[src/rtl/npc_lsu_pkg.sv]
// npc_lsu_pkg: shared types and constants for the npc load/store unit.
//   state_e      - LSU control states (IDLE, REQ, WAIT, RESP)
//   ERR_*        - 2-bit response error codes
//   F3_*         - RISC-V load/store funct3 encodings
//   size_mask()  - byte-enable pattern for an access size (funct3[1:0])
package npc_lsu_pkg;

    typedef enum logic [1:0] {
        IDLE = 2'd0,
        REQ  = 2'd1,
        WAIT = 2'd2,
        RESP = 2'd3
    } state_e;

    localparam logic [1:0] ERR_OK       = 2'b00;
    localparam logic [1:0] ERR_MISALIGN = 2'b01;
    localparam logic [1:0] ERR_TIMEOUT  = 2'b10;
    localparam logic [1:0] ERR_ILLEGAL  = 2'b11;

    localparam logic [2:0] F3_B  = 3'b000;
    localparam logic [2:0] F3_H  = 3'b001;
    localparam logic [2:0] F3_W  = 3'b010;
    localparam logic [2:0] F3_D  = 3'b011;
    localparam logic [2:0] F3_BU = 3'b100;
    localparam logic [2:0] F3_HU = 3'b101;
    localparam logic [2:0] F3_WU = 3'b110;

    // funct3[1:0] encodes log2(access bytes) for every legal load/store.
    function automatic logic [7:0] size_mask(input logic [1:0] sz);
        case (sz)
            2'd0:    return 8'h01;
            2'd1:    return 8'h03;
            2'd2:    return 8'h0F;
            default: return 8'hFF;
        endcase
    endfunction

endpackage

[src/rtl/npc_lsu_align.sv]
// npc_lsu_align: purely combinational lane logic for the LSU.
//   wen_i        - 1 = store, 0 = load (selects the legal funct3 set)
//   funct3_i     - RISC-V funct3 of the access
//   off_i        - byte offset of the address within the data word
//   wdata_i      - LSB-justified store data
//   rdata_i      - raw memory word
//   wdata_sh_o   - store data shifted into its byte lanes
//   wmask_o      - byte enables (all zero for loads)
//   rdata_ext_o  - load data shifted down, truncated and sign/zero-extended
//   legal_o      - funct3 is a valid encoding for this XLEN and direction
//   misaligned_o - address is not naturally aligned for the access size
module npc_lsu_align
    import npc_lsu_pkg::*;
#(
    parameter  int XLEN  = 32,
    localparam int NB    = XLEN / 8,
    localparam int OFF_W = $clog2(NB)
) (
    input  logic             wen_i,
    input  logic [2:0]       funct3_i,
    input  logic [OFF_W-1:0] off_i,
    input  logic [XLEN-1:0]  wdata_i,
    input  logic [XLEN-1:0]  rdata_i,
    output logic [XLEN-1:0]  wdata_sh_o,
    output logic [NB-1:0]    wmask_o,
    output logic [XLEN-1:0]  rdata_ext_o,
    output logic             legal_o,
    output logic             misaligned_o
);

    logic [OFF_W+2:0] sh_amt;
    logic [7:0]       smask;
    logic [XLEN-1:0]  rdata_sh;

    // Byte offset times eight, as a bit shift amount.
    assign sh_amt     = {off_i, 3'b000};
    assign smask      = size_mask(funct3_i[1:0]);
    assign wdata_sh_o = wdata_i << sh_amt;
    assign wmask_o    = wen_i ? (smask[NB-1:0] << off_i) : '0;
    assign rdata_sh   = rdata_i >> sh_amt;

    // NOTE: every always_comb output gets a default first, so no path can
    // leave it unassigned and infer a latch.
    always_comb begin
        legal_o = 1'b0;
        if (wen_i) begin
            case (funct3_i)
                F3_B, F3_H, F3_W: legal_o = 1'b1;
                F3_D:             legal_o = 1'(XLEN == 64);
                default:          legal_o = 1'b0;
            endcase
        end else begin
            case (funct3_i)
                F3_B, F3_H, F3_W, F3_BU, F3_HU: legal_o = 1'b1;
                F3_D, F3_WU:                    legal_o = 1'(XLEN == 64);
                default:                        legal_o = 1'b0;
            endcase
        end
    end

    always_comb begin
        misaligned_o = 1'b0;
        case (funct3_i[1:0])
            2'd1:    misaligned_o = off_i[0];
            2'd2:    misaligned_o = |off_i[1:0];
            2'd3:    misaligned_o = |off_i;
            default: misaligned_o = 1'b0;
        endcase
    end

    // A size cast of a signed operand sign-extends; of an unsigned one it
    // zero-extends.
    always_comb begin
        rdata_ext_o = '0;
        case (funct3_i)
            F3_B:    rdata_ext_o = XLEN'($signed(rdata_sh[7:0]));
            F3_H:    rdata_ext_o = XLEN'($signed(rdata_sh[15:0]));
            F3_W:    rdata_ext_o = XLEN'($signed(rdata_sh[31:0]));
            F3_D:    rdata_ext_o = rdata_sh;
            F3_BU:   rdata_ext_o = XLEN'(rdata_sh[7:0]);
            F3_HU:   rdata_ext_o = XLEN'(rdata_sh[15:0]);
            F3_WU:   rdata_ext_o = XLEN'(rdata_sh[31:0]);
            default: rdata_ext_o = '0;
        endcase
    end

endmodule

[src/rtl/npc_lsu.sv]
// npc_lsu: multi-cycle load/store unit for the npc RV core.
//   clk, rst                - clock, synchronous active-low reset
//   req_valid/req_ready     - core request handshake (ready only in IDLE)
//   req_wen/funct3/addr/wdata - request payload, latched on acceptance
//   resp_valid/resp_ready   - response handshake toward the core
//   resp_rdata/resp_err     - extended load data / error code
//   mem_valid/mem_ready     - word-aligned memory request handshake
//   mem_wen/addr/wdata/wmask - memory request payload
//   mem_rvalid/mem_rdata    - read data or write acknowledge
module npc_lsu
    import npc_lsu_pkg::*;
#(
    parameter int XLEN    = 32,
    parameter int ADDR_W  = 32,
    parameter int TIMEOUT = 255
) (
    input  logic              clk,
    input  logic              rst,
    input  logic              req_valid,
    output logic              req_ready,
    input  logic              req_wen,
    input  logic [2:0]        req_funct3,
    input  logic [ADDR_W-1:0] req_addr,
    input  logic [XLEN-1:0]   req_wdata,
    output logic              resp_valid,
    input  logic              resp_ready,
    output logic [XLEN-1:0]   resp_rdata,
    output logic [1:0]        resp_err,
    output logic              mem_valid,
    input  logic              mem_ready,
    output logic              mem_wen,
    output logic [ADDR_W-1:0] mem_addr,
    output logic [XLEN-1:0]   mem_wdata,
    output logic [XLEN/8-1:0] mem_wmask,
    input  logic              mem_rvalid,
    input  logic [XLEN-1:0]   mem_rdata
);

    localparam int NB    = XLEN / 8;
    localparam int OFF_W = $clog2(NB);
    localparam int CNT_W = $clog2(TIMEOUT + 2);
    localparam bit TO_EN = (TIMEOUT != 0);
    // The counter holds the number of REQ/WAIT cycles already completed, so
    // the cycle in which it reads TIMEOUT-1 is the TIMEOUT-th one. Using >=
    // keeps the timeout armed in WAIT after a handshake won at the limit.
    localparam logic [CNT_W-1:0] TO_LAST = CNT_W'(TO_EN ? TIMEOUT - 1 : 0);

    state_e            state_q, state_d;
    logic              wen_q;
    logic [2:0]        funct3_q;
    logic [OFF_W-1:0]  off_q;
    logic [ADDR_W-1:0] addr_q;
    logic [XLEN-1:0]   wdata_q;
    logic [NB-1:0]     wmask_q;
    logic [XLEN-1:0]   rdata_q;
    logic [1:0]        err_q;
    logic [CNT_W-1:0]  cnt_q;

    logic              in_idle;
    logic              al_wen;
    logic [2:0]        al_funct3;
    logic [OFF_W-1:0]  al_off;
    logic [XLEN-1:0]   al_wdata_sh;
    logic [NB-1:0]     al_wmask;
    logic [XLEN-1:0]   al_rdata_ext;
    logic              al_legal;
    logic              al_mis;
    logic              timeout_hit;

    // One aligner serves both ends: in IDLE it checks and lane-shifts the
    // incoming request; afterwards it sees the latched funct3/offset so the
    // read data can be extended when it arrives.
    assign in_idle   = (state_q == IDLE);
    assign al_wen    = in_idle ? req_wen    : wen_q;
    assign al_funct3 = in_idle ? req_funct3 : funct3_q;
    assign al_off    = in_idle ? req_addr[OFF_W-1:0] : off_q;

    npc_lsu_align #(.XLEN(XLEN)) u_align (
        .wen_i        (al_wen),
        .funct3_i     (al_funct3),
        .off_i        (al_off),
        .wdata_i      (req_wdata),
        .rdata_i      (mem_rdata),
        .wdata_sh_o   (al_wdata_sh),
        .wmask_o      (al_wmask),
        .rdata_ext_o  (al_rdata_ext),
        .legal_o      (al_legal),
        .misaligned_o (al_mis)
    );

    assign timeout_hit = TO_EN && (cnt_q >= TO_LAST);

    // NOTE: clocked state uses non-blocking assignments so every register
    // updates from pre-edge values regardless of statement order.
    always_ff @(posedge clk) begin
        if (!rst) begin
            state_q <= IDLE;
        end else begin
            state_q <= state_d;
        end
    end

    // A completing handshake is tested before the timeout so it wins a tie.
    always_comb begin
        state_d = state_q;
        case (state_q)
            IDLE: if (req_valid) state_d = (al_legal && !al_mis) ? REQ : RESP;
            REQ: begin
                if (mem_ready)        state_d = WAIT;
                else if (timeout_hit) state_d = RESP;
            end
            WAIT: if (mem_rvalid || timeout_hit) state_d = RESP;
            RESP: if (resp_ready) state_d = IDLE;
            default: state_d = IDLE;
        endcase
    end

    always_ff @(posedge clk) begin
        if (!rst) begin
            wen_q    <= 1'b0;
            funct3_q <= '0;
            off_q    <= '0;
            addr_q   <= '0;
            wdata_q  <= '0;
            wmask_q  <= '0;
            rdata_q  <= '0;
            err_q    <= ERR_OK;
            cnt_q    <= '0;
        end else begin
            case (state_q)
                IDLE: begin
                    if (req_valid) begin
                        wen_q    <= req_wen;
                        funct3_q <= req_funct3;
                        off_q    <= req_addr[OFF_W-1:0];
                        addr_q   <= {req_addr[ADDR_W-1:OFF_W], {OFF_W{1'b0}}};
                        wdata_q  <= al_wdata_sh;
                        wmask_q  <= al_wmask;
                        rdata_q  <= '0;
                        cnt_q    <= '0;
                        if (!al_legal)   err_q <= ERR_ILLEGAL;
                        else if (al_mis) err_q <= ERR_MISALIGN;
                        else             err_q <= ERR_OK;
                    end
                end
                REQ: begin
                    cnt_q <= cnt_q + 1'b1;
                    if (!mem_ready && timeout_hit) err_q <= ERR_TIMEOUT;
                end
                WAIT: begin
                    cnt_q <= cnt_q + 1'b1;
                    if (mem_rvalid) begin
                        rdata_q <= wen_q ? '0 : al_rdata_ext;
                        err_q   <= ERR_OK;
                    end else if (timeout_hit) begin
                        err_q <= ERR_TIMEOUT;
                    end
                end
                default: ;
            endcase
        end
    end

    // Outputs are gated by state so nothing stale leaks outside REQ/RESP.
    always_comb begin
        req_ready  = 1'b0;
        mem_valid  = 1'b0;
        mem_wen    = 1'b0;
        mem_addr   = '0;
        mem_wdata  = '0;
        mem_wmask  = '0;
        resp_valid = 1'b0;
        resp_rdata = '0;
        resp_err   = ERR_OK;
        case (state_q)
            IDLE: req_ready = 1'b1;
            REQ: begin
                mem_valid = 1'b1;
                mem_wen   = wen_q;
                mem_addr  = addr_q;
                mem_wdata = wdata_q;
                mem_wmask = wmask_q;
            end
            RESP: begin
                resp_valid = 1'b1;
                resp_rdata = rdata_q;
                resp_err   = err_q;
            end
            default: ;
        endcase
    end

endmodule

[config.mk]
export PLATFORM = asap7
export DESIGN_NAME = npc_lsu
export DESIGN_NICKNAME = d
export VERILOG_FILES = /design/src/rtl/npc_lsu_pkg.sv /design/src/rtl/npc_lsu_align.sv /design/src/rtl/npc_lsu.sv
export SDC_FILE = /design/constraint.sdc
export NUM_CORES = 1
export LEC_CHECK = 0
export BUFFER_PORTS_ARGS = -buffer_cell BUFx2_ASAP7_75t_R
export CORE_MARGIN = 1
export CORE_UTILIZATION = 45
export CORNER = BC
export DETAILED_ROUTE_END_ITERATION = 10
export PLACE_DENSITY_LB_ADDON = 0.05
export SLEW_MARGIN = 30
export SYNTH_ARGS = -nofsm -noshare
export SYNTH_HDL_FRONTEND = slang
export SYNTH_SLANG_ARGS = --single-unit
[constraint.sdc]
# times in ps, capacitances in fF
create_clock -name clk -period 250 [get_ports clk]
set_input_delay 50 -clock clk [delete_from_list [all_inputs] [get_ports clk]]
set_output_delay 50 -clock clk [all_outputs]
set_load 2 [all_outputs]
==> results.cfg <==
[status]
status = finished, violations left
violations = negative setup slack

[power]
switching_power_mw = 1.24
ir_worst_vdd_mv = 7.97
powerDensity_nw_per_um2 = 25500
p_leak_nw = 87.8
combPwrFrac = 0.442
switching_share = 0.367
seqPwrFrac = 0.277
internal_power_mw = 2.14
fin_total_pwr_mw = 3.38
clock_power_share = 0.280

[drt]
routedWlPerCell_um = 2.37
vias = 8747
firstDrtPassIters = 4
final_antenna_net_count = 0
dr_wl_m4_um = 311
finalWirelength_mm = 2.80
m2_length_mm = 1.03
dr_wl_m3_mm = 1.35
viasPerCell = 7.43
drc_errors = 0
drt_iter0_drc = 196

[setup_path]
endpoint_kind = output pin
ff2ff_setup_slack_ps = 4
cp_num_cells = 5
start_kind = flop
rr_worst_depth = 9
criticalPathCategory = reg -> out
crit_fanout = 8
critPathTopFamily = buffers and inverters
crit_path_top_delay_cell = DFFHQNx2
crit_top_cell = BUFx12f
arrival_ps = 201
critPathBufInv = 3
worstPathRequired_ps = 200
crit_chain = BUFx12f, OR2x6, BUFx12f, NOR2x2, BUFx3
max_stage_delay_ps = 49

[sta]
fmax_ghz = 3.98
rsz0062_at_grt = yes
slew_headroom = 0.721
slew_viol_final = 0
final.period_utilization = 1.01
setup_ws_ps = -1.35
layout_min_cycle_time_ps = 251
final.setup.tns_ps = -6.72
tightest_slew_ps = 89.3
hold_viol = 0
fin_skew_ps = 3.39
setup-violations-final = 12

[final_layout]
multi_input_area_sq_um = 61.0
seq_area_sq_um = 34.1
nNetsFinal = 1161
drive_gt1_frac = 0.443
diodes = 0
synthToLayoutAreaGrowth_pct = 29.7
fillers = 1215

[global_routing]
grt_first_pass_wirelength_mm = 4.19
grt_pass1_vias = 8106
grt-ovfl-total = 0
grt_usage = 0.115
grt_max_degree = 39

[yosys]
ys.flop_type = DFFHQNx1
ys_types = 39
netlist_area_sq_um = 102
seq_area_frac_synth = 0.333
post_synth.cell_area_avg_sq_um = 0.124
synth_seq_cells = 117
synth_cells = 827
async_flop_share = 0
yosysWarningCount = 1

[floorplan]
rows = 55
dieHeight_um = 17.1
initial_core_util = 0.459
core-area_sq_um = 223
dieArea_sq_um = 292
io_pins = 212
die-width_um = 17.1

[hold_path]
whs_path_depth = 2
hold_path.class = in -> reg

[clock_network]
clockBufferDepth = 2
clock_sinks = 117
path_clk_slew_ps = 12
cts_tree = built
cts_buffers = 17
htree_levels = 4
root_buffer = BUFx4
clk_latency_ps = 62

[place]
routabilityCongestion = 0.595
portBuffers = 209
dp_hpwl_mm = 2.03

[run]
drv_cap = 0
==> cell type report <==
cell class / instances / area share
Tie cell: 2 / 0.000659
Multi-Input combinational cell: 580 / 0.460
Tap cell: 110 / 0.0242
Clock buffer: 21 / 0.0355
Inverter: 60 / 0.0208
Timing Repair inverter: 1 / 0.000440
Clock inverter: 11 / 0.0138
Timing Repair Buffer: 276 / 0.187
Sequential cell: 117 / 0.257
==> worst paths after layout <==
kind                startpoint              to
hold / removal    req_wdata[2]      wdata_q[2]
hold reg to reg    rdata_q[18]     rdata_q[18]
setup / recovery    state_q[1]  resp_rdata[31]
setup reg to reg    state_q[1]     rdata_q[23]
==> cell usage after synthesis (all sizes together) (2+ instances only) <==
| cell type | n | share of area |
|---|---|---|
| OAI21 | 5 | 0.0057 |
| OAI22 | 18 | 0.026 |
| AO221 | 9 | 0.013 |
| NOR2 | 86 | 0.074 |
| OA211 | 56 | 0.064 |
| OA22 | 2 | 0.0029 |
| AO21 | 41 | 0.035 |
| OR3 | 29 | 0.025 |
| AND3 | 108 | 0.092 |
| BUF | 70 | 0.054 |
| XOR2 | 2 | 0.0031 |
| OR4 | 3 | 0.0030 |
| OA21 | 39 | 0.039 |
| AO22 | 4 | 0.0051 |
| AND2 | 23 | 0.020 |
| AO32 | 20 | 0.023 |
| NAND2 | 64 | 0.057 |
| AOI21 | 16 | 0.018 |
| AND4 | 12 | 0.012 |
| DFFHQN | 117 | 0.33 |
| OR2 | 6 | 0.0051 |
| OA31 | 7 | 0.015 |
| AOI211 | 11 | 0.019 |
| AO31 | 2 | 0.0046 |
| INV | 60 | 0.026 |
| NOR3 | 10 | 0.016 |
==> per-stage QoR <==
| step | utilization | instances | setup slack, ps | hold slack (ps) | cell area (sq um) |
|---|---|---|---|---|---|
| floorplan | - | 828 | 9.26 | 35.8 | 102 |
| global placement | 0.539 | 1117 | 10.7 | 36.7 | 120 |
| detailed placement | 0.539 | 1117 | 10.3 | 36.9 | 120 |
| CTS | 0.578 | 1161 | -0.637 | 3.15 | 129 |
| global route | 0.595 | 1178 | -8.19 | 0.940 | 133 |
| finish | 0.595 | 1178 | -1.35 | 4.98 | 133 |
==> metal layers <==
layer  share of wire  GRT usage  vias to the layer above
M1                 -          -                     3396
M2              0.37      0.256                     4642
M3              0.48      0.229                      591
M4              0.11     0.0442                      118
M5             0.035     0.0321                        0
M6                 0          0                        0
M7                 0          0                        -
==> sequential cells by signal, summed over array words and instances, names as in the netlist <==
register and cells:
rdata_q 32, wdata_q 32, addr_q 30, cnt_q 9, wmask_q 4, funct3_q 3, err_q 2, off_q 2
state_q 2, wen_q 1
==> power by group through the flow <==
stage	logic, mW	registers, mW	clock network, mW
floorplan	1.12	0.952	0
global placement	1.35	0.958	0
detailed placement	1.35	0.958	0
CTS	1.41	0.936	0.954
global route	1.55	0.942	0.979
finish	1.50	0.938	0.949
==> layout by cell type (no fill, tap or decap), types with 9 or more instances in the layout <==
| master | synthesis | final |
|---|---|---|
| BUFx10 | 0 | 16 |
| AO32x1 | 20 | 20 |
| OA211x2 | 56 | 56 |
| AO21x1 | 41 | 41 |
| AND2x2 | 23 | 22 |
| BUFx3 | 4 | 112 |
| AOI21x1 | 16 | 16 |
| AO221x1 | 9 | 9 |
| INVx1 | 59 | 57 |
| OR3x1 | 29 | 29 |
| NOR2x1 | 85 | 75 |
| NOR2x2 | 1 | 11 |
| NOR3x1 | 10 | 10 |
| BUFx6f | 4 | 18 |
| NAND2x1 | 60 | 57 |
| AOI211x1 | 11 | 11 |
| OAI22x1 | 18 | 18 |
| BUFx2 | 61 | 137 |
| OA21x2 | 39 | 39 |
| AND3x1 | 108 | 108 |
| AND4x1 | 12 | 12 |
| DFFHQNx1 | 117 | 116 |
==> timing repair <==
action                     CTS  global route
cloned                       5             4
pin swaps                   10            21
setup buffers                7            14
setup endpoints to repair  103           140
resized for setup           26            93
hold buffers                 0             0
==> cell families after synthesis <==
family,after synthesis,synth area share
compound gates,233,0.276
simple gates,343,0.306
buf+inv,130,0.0798
other cells,1,0.000428
flops,117,0.333
xor+xnor,3,0.00470
Note: power is estimated with default switching activity, not from simulation.
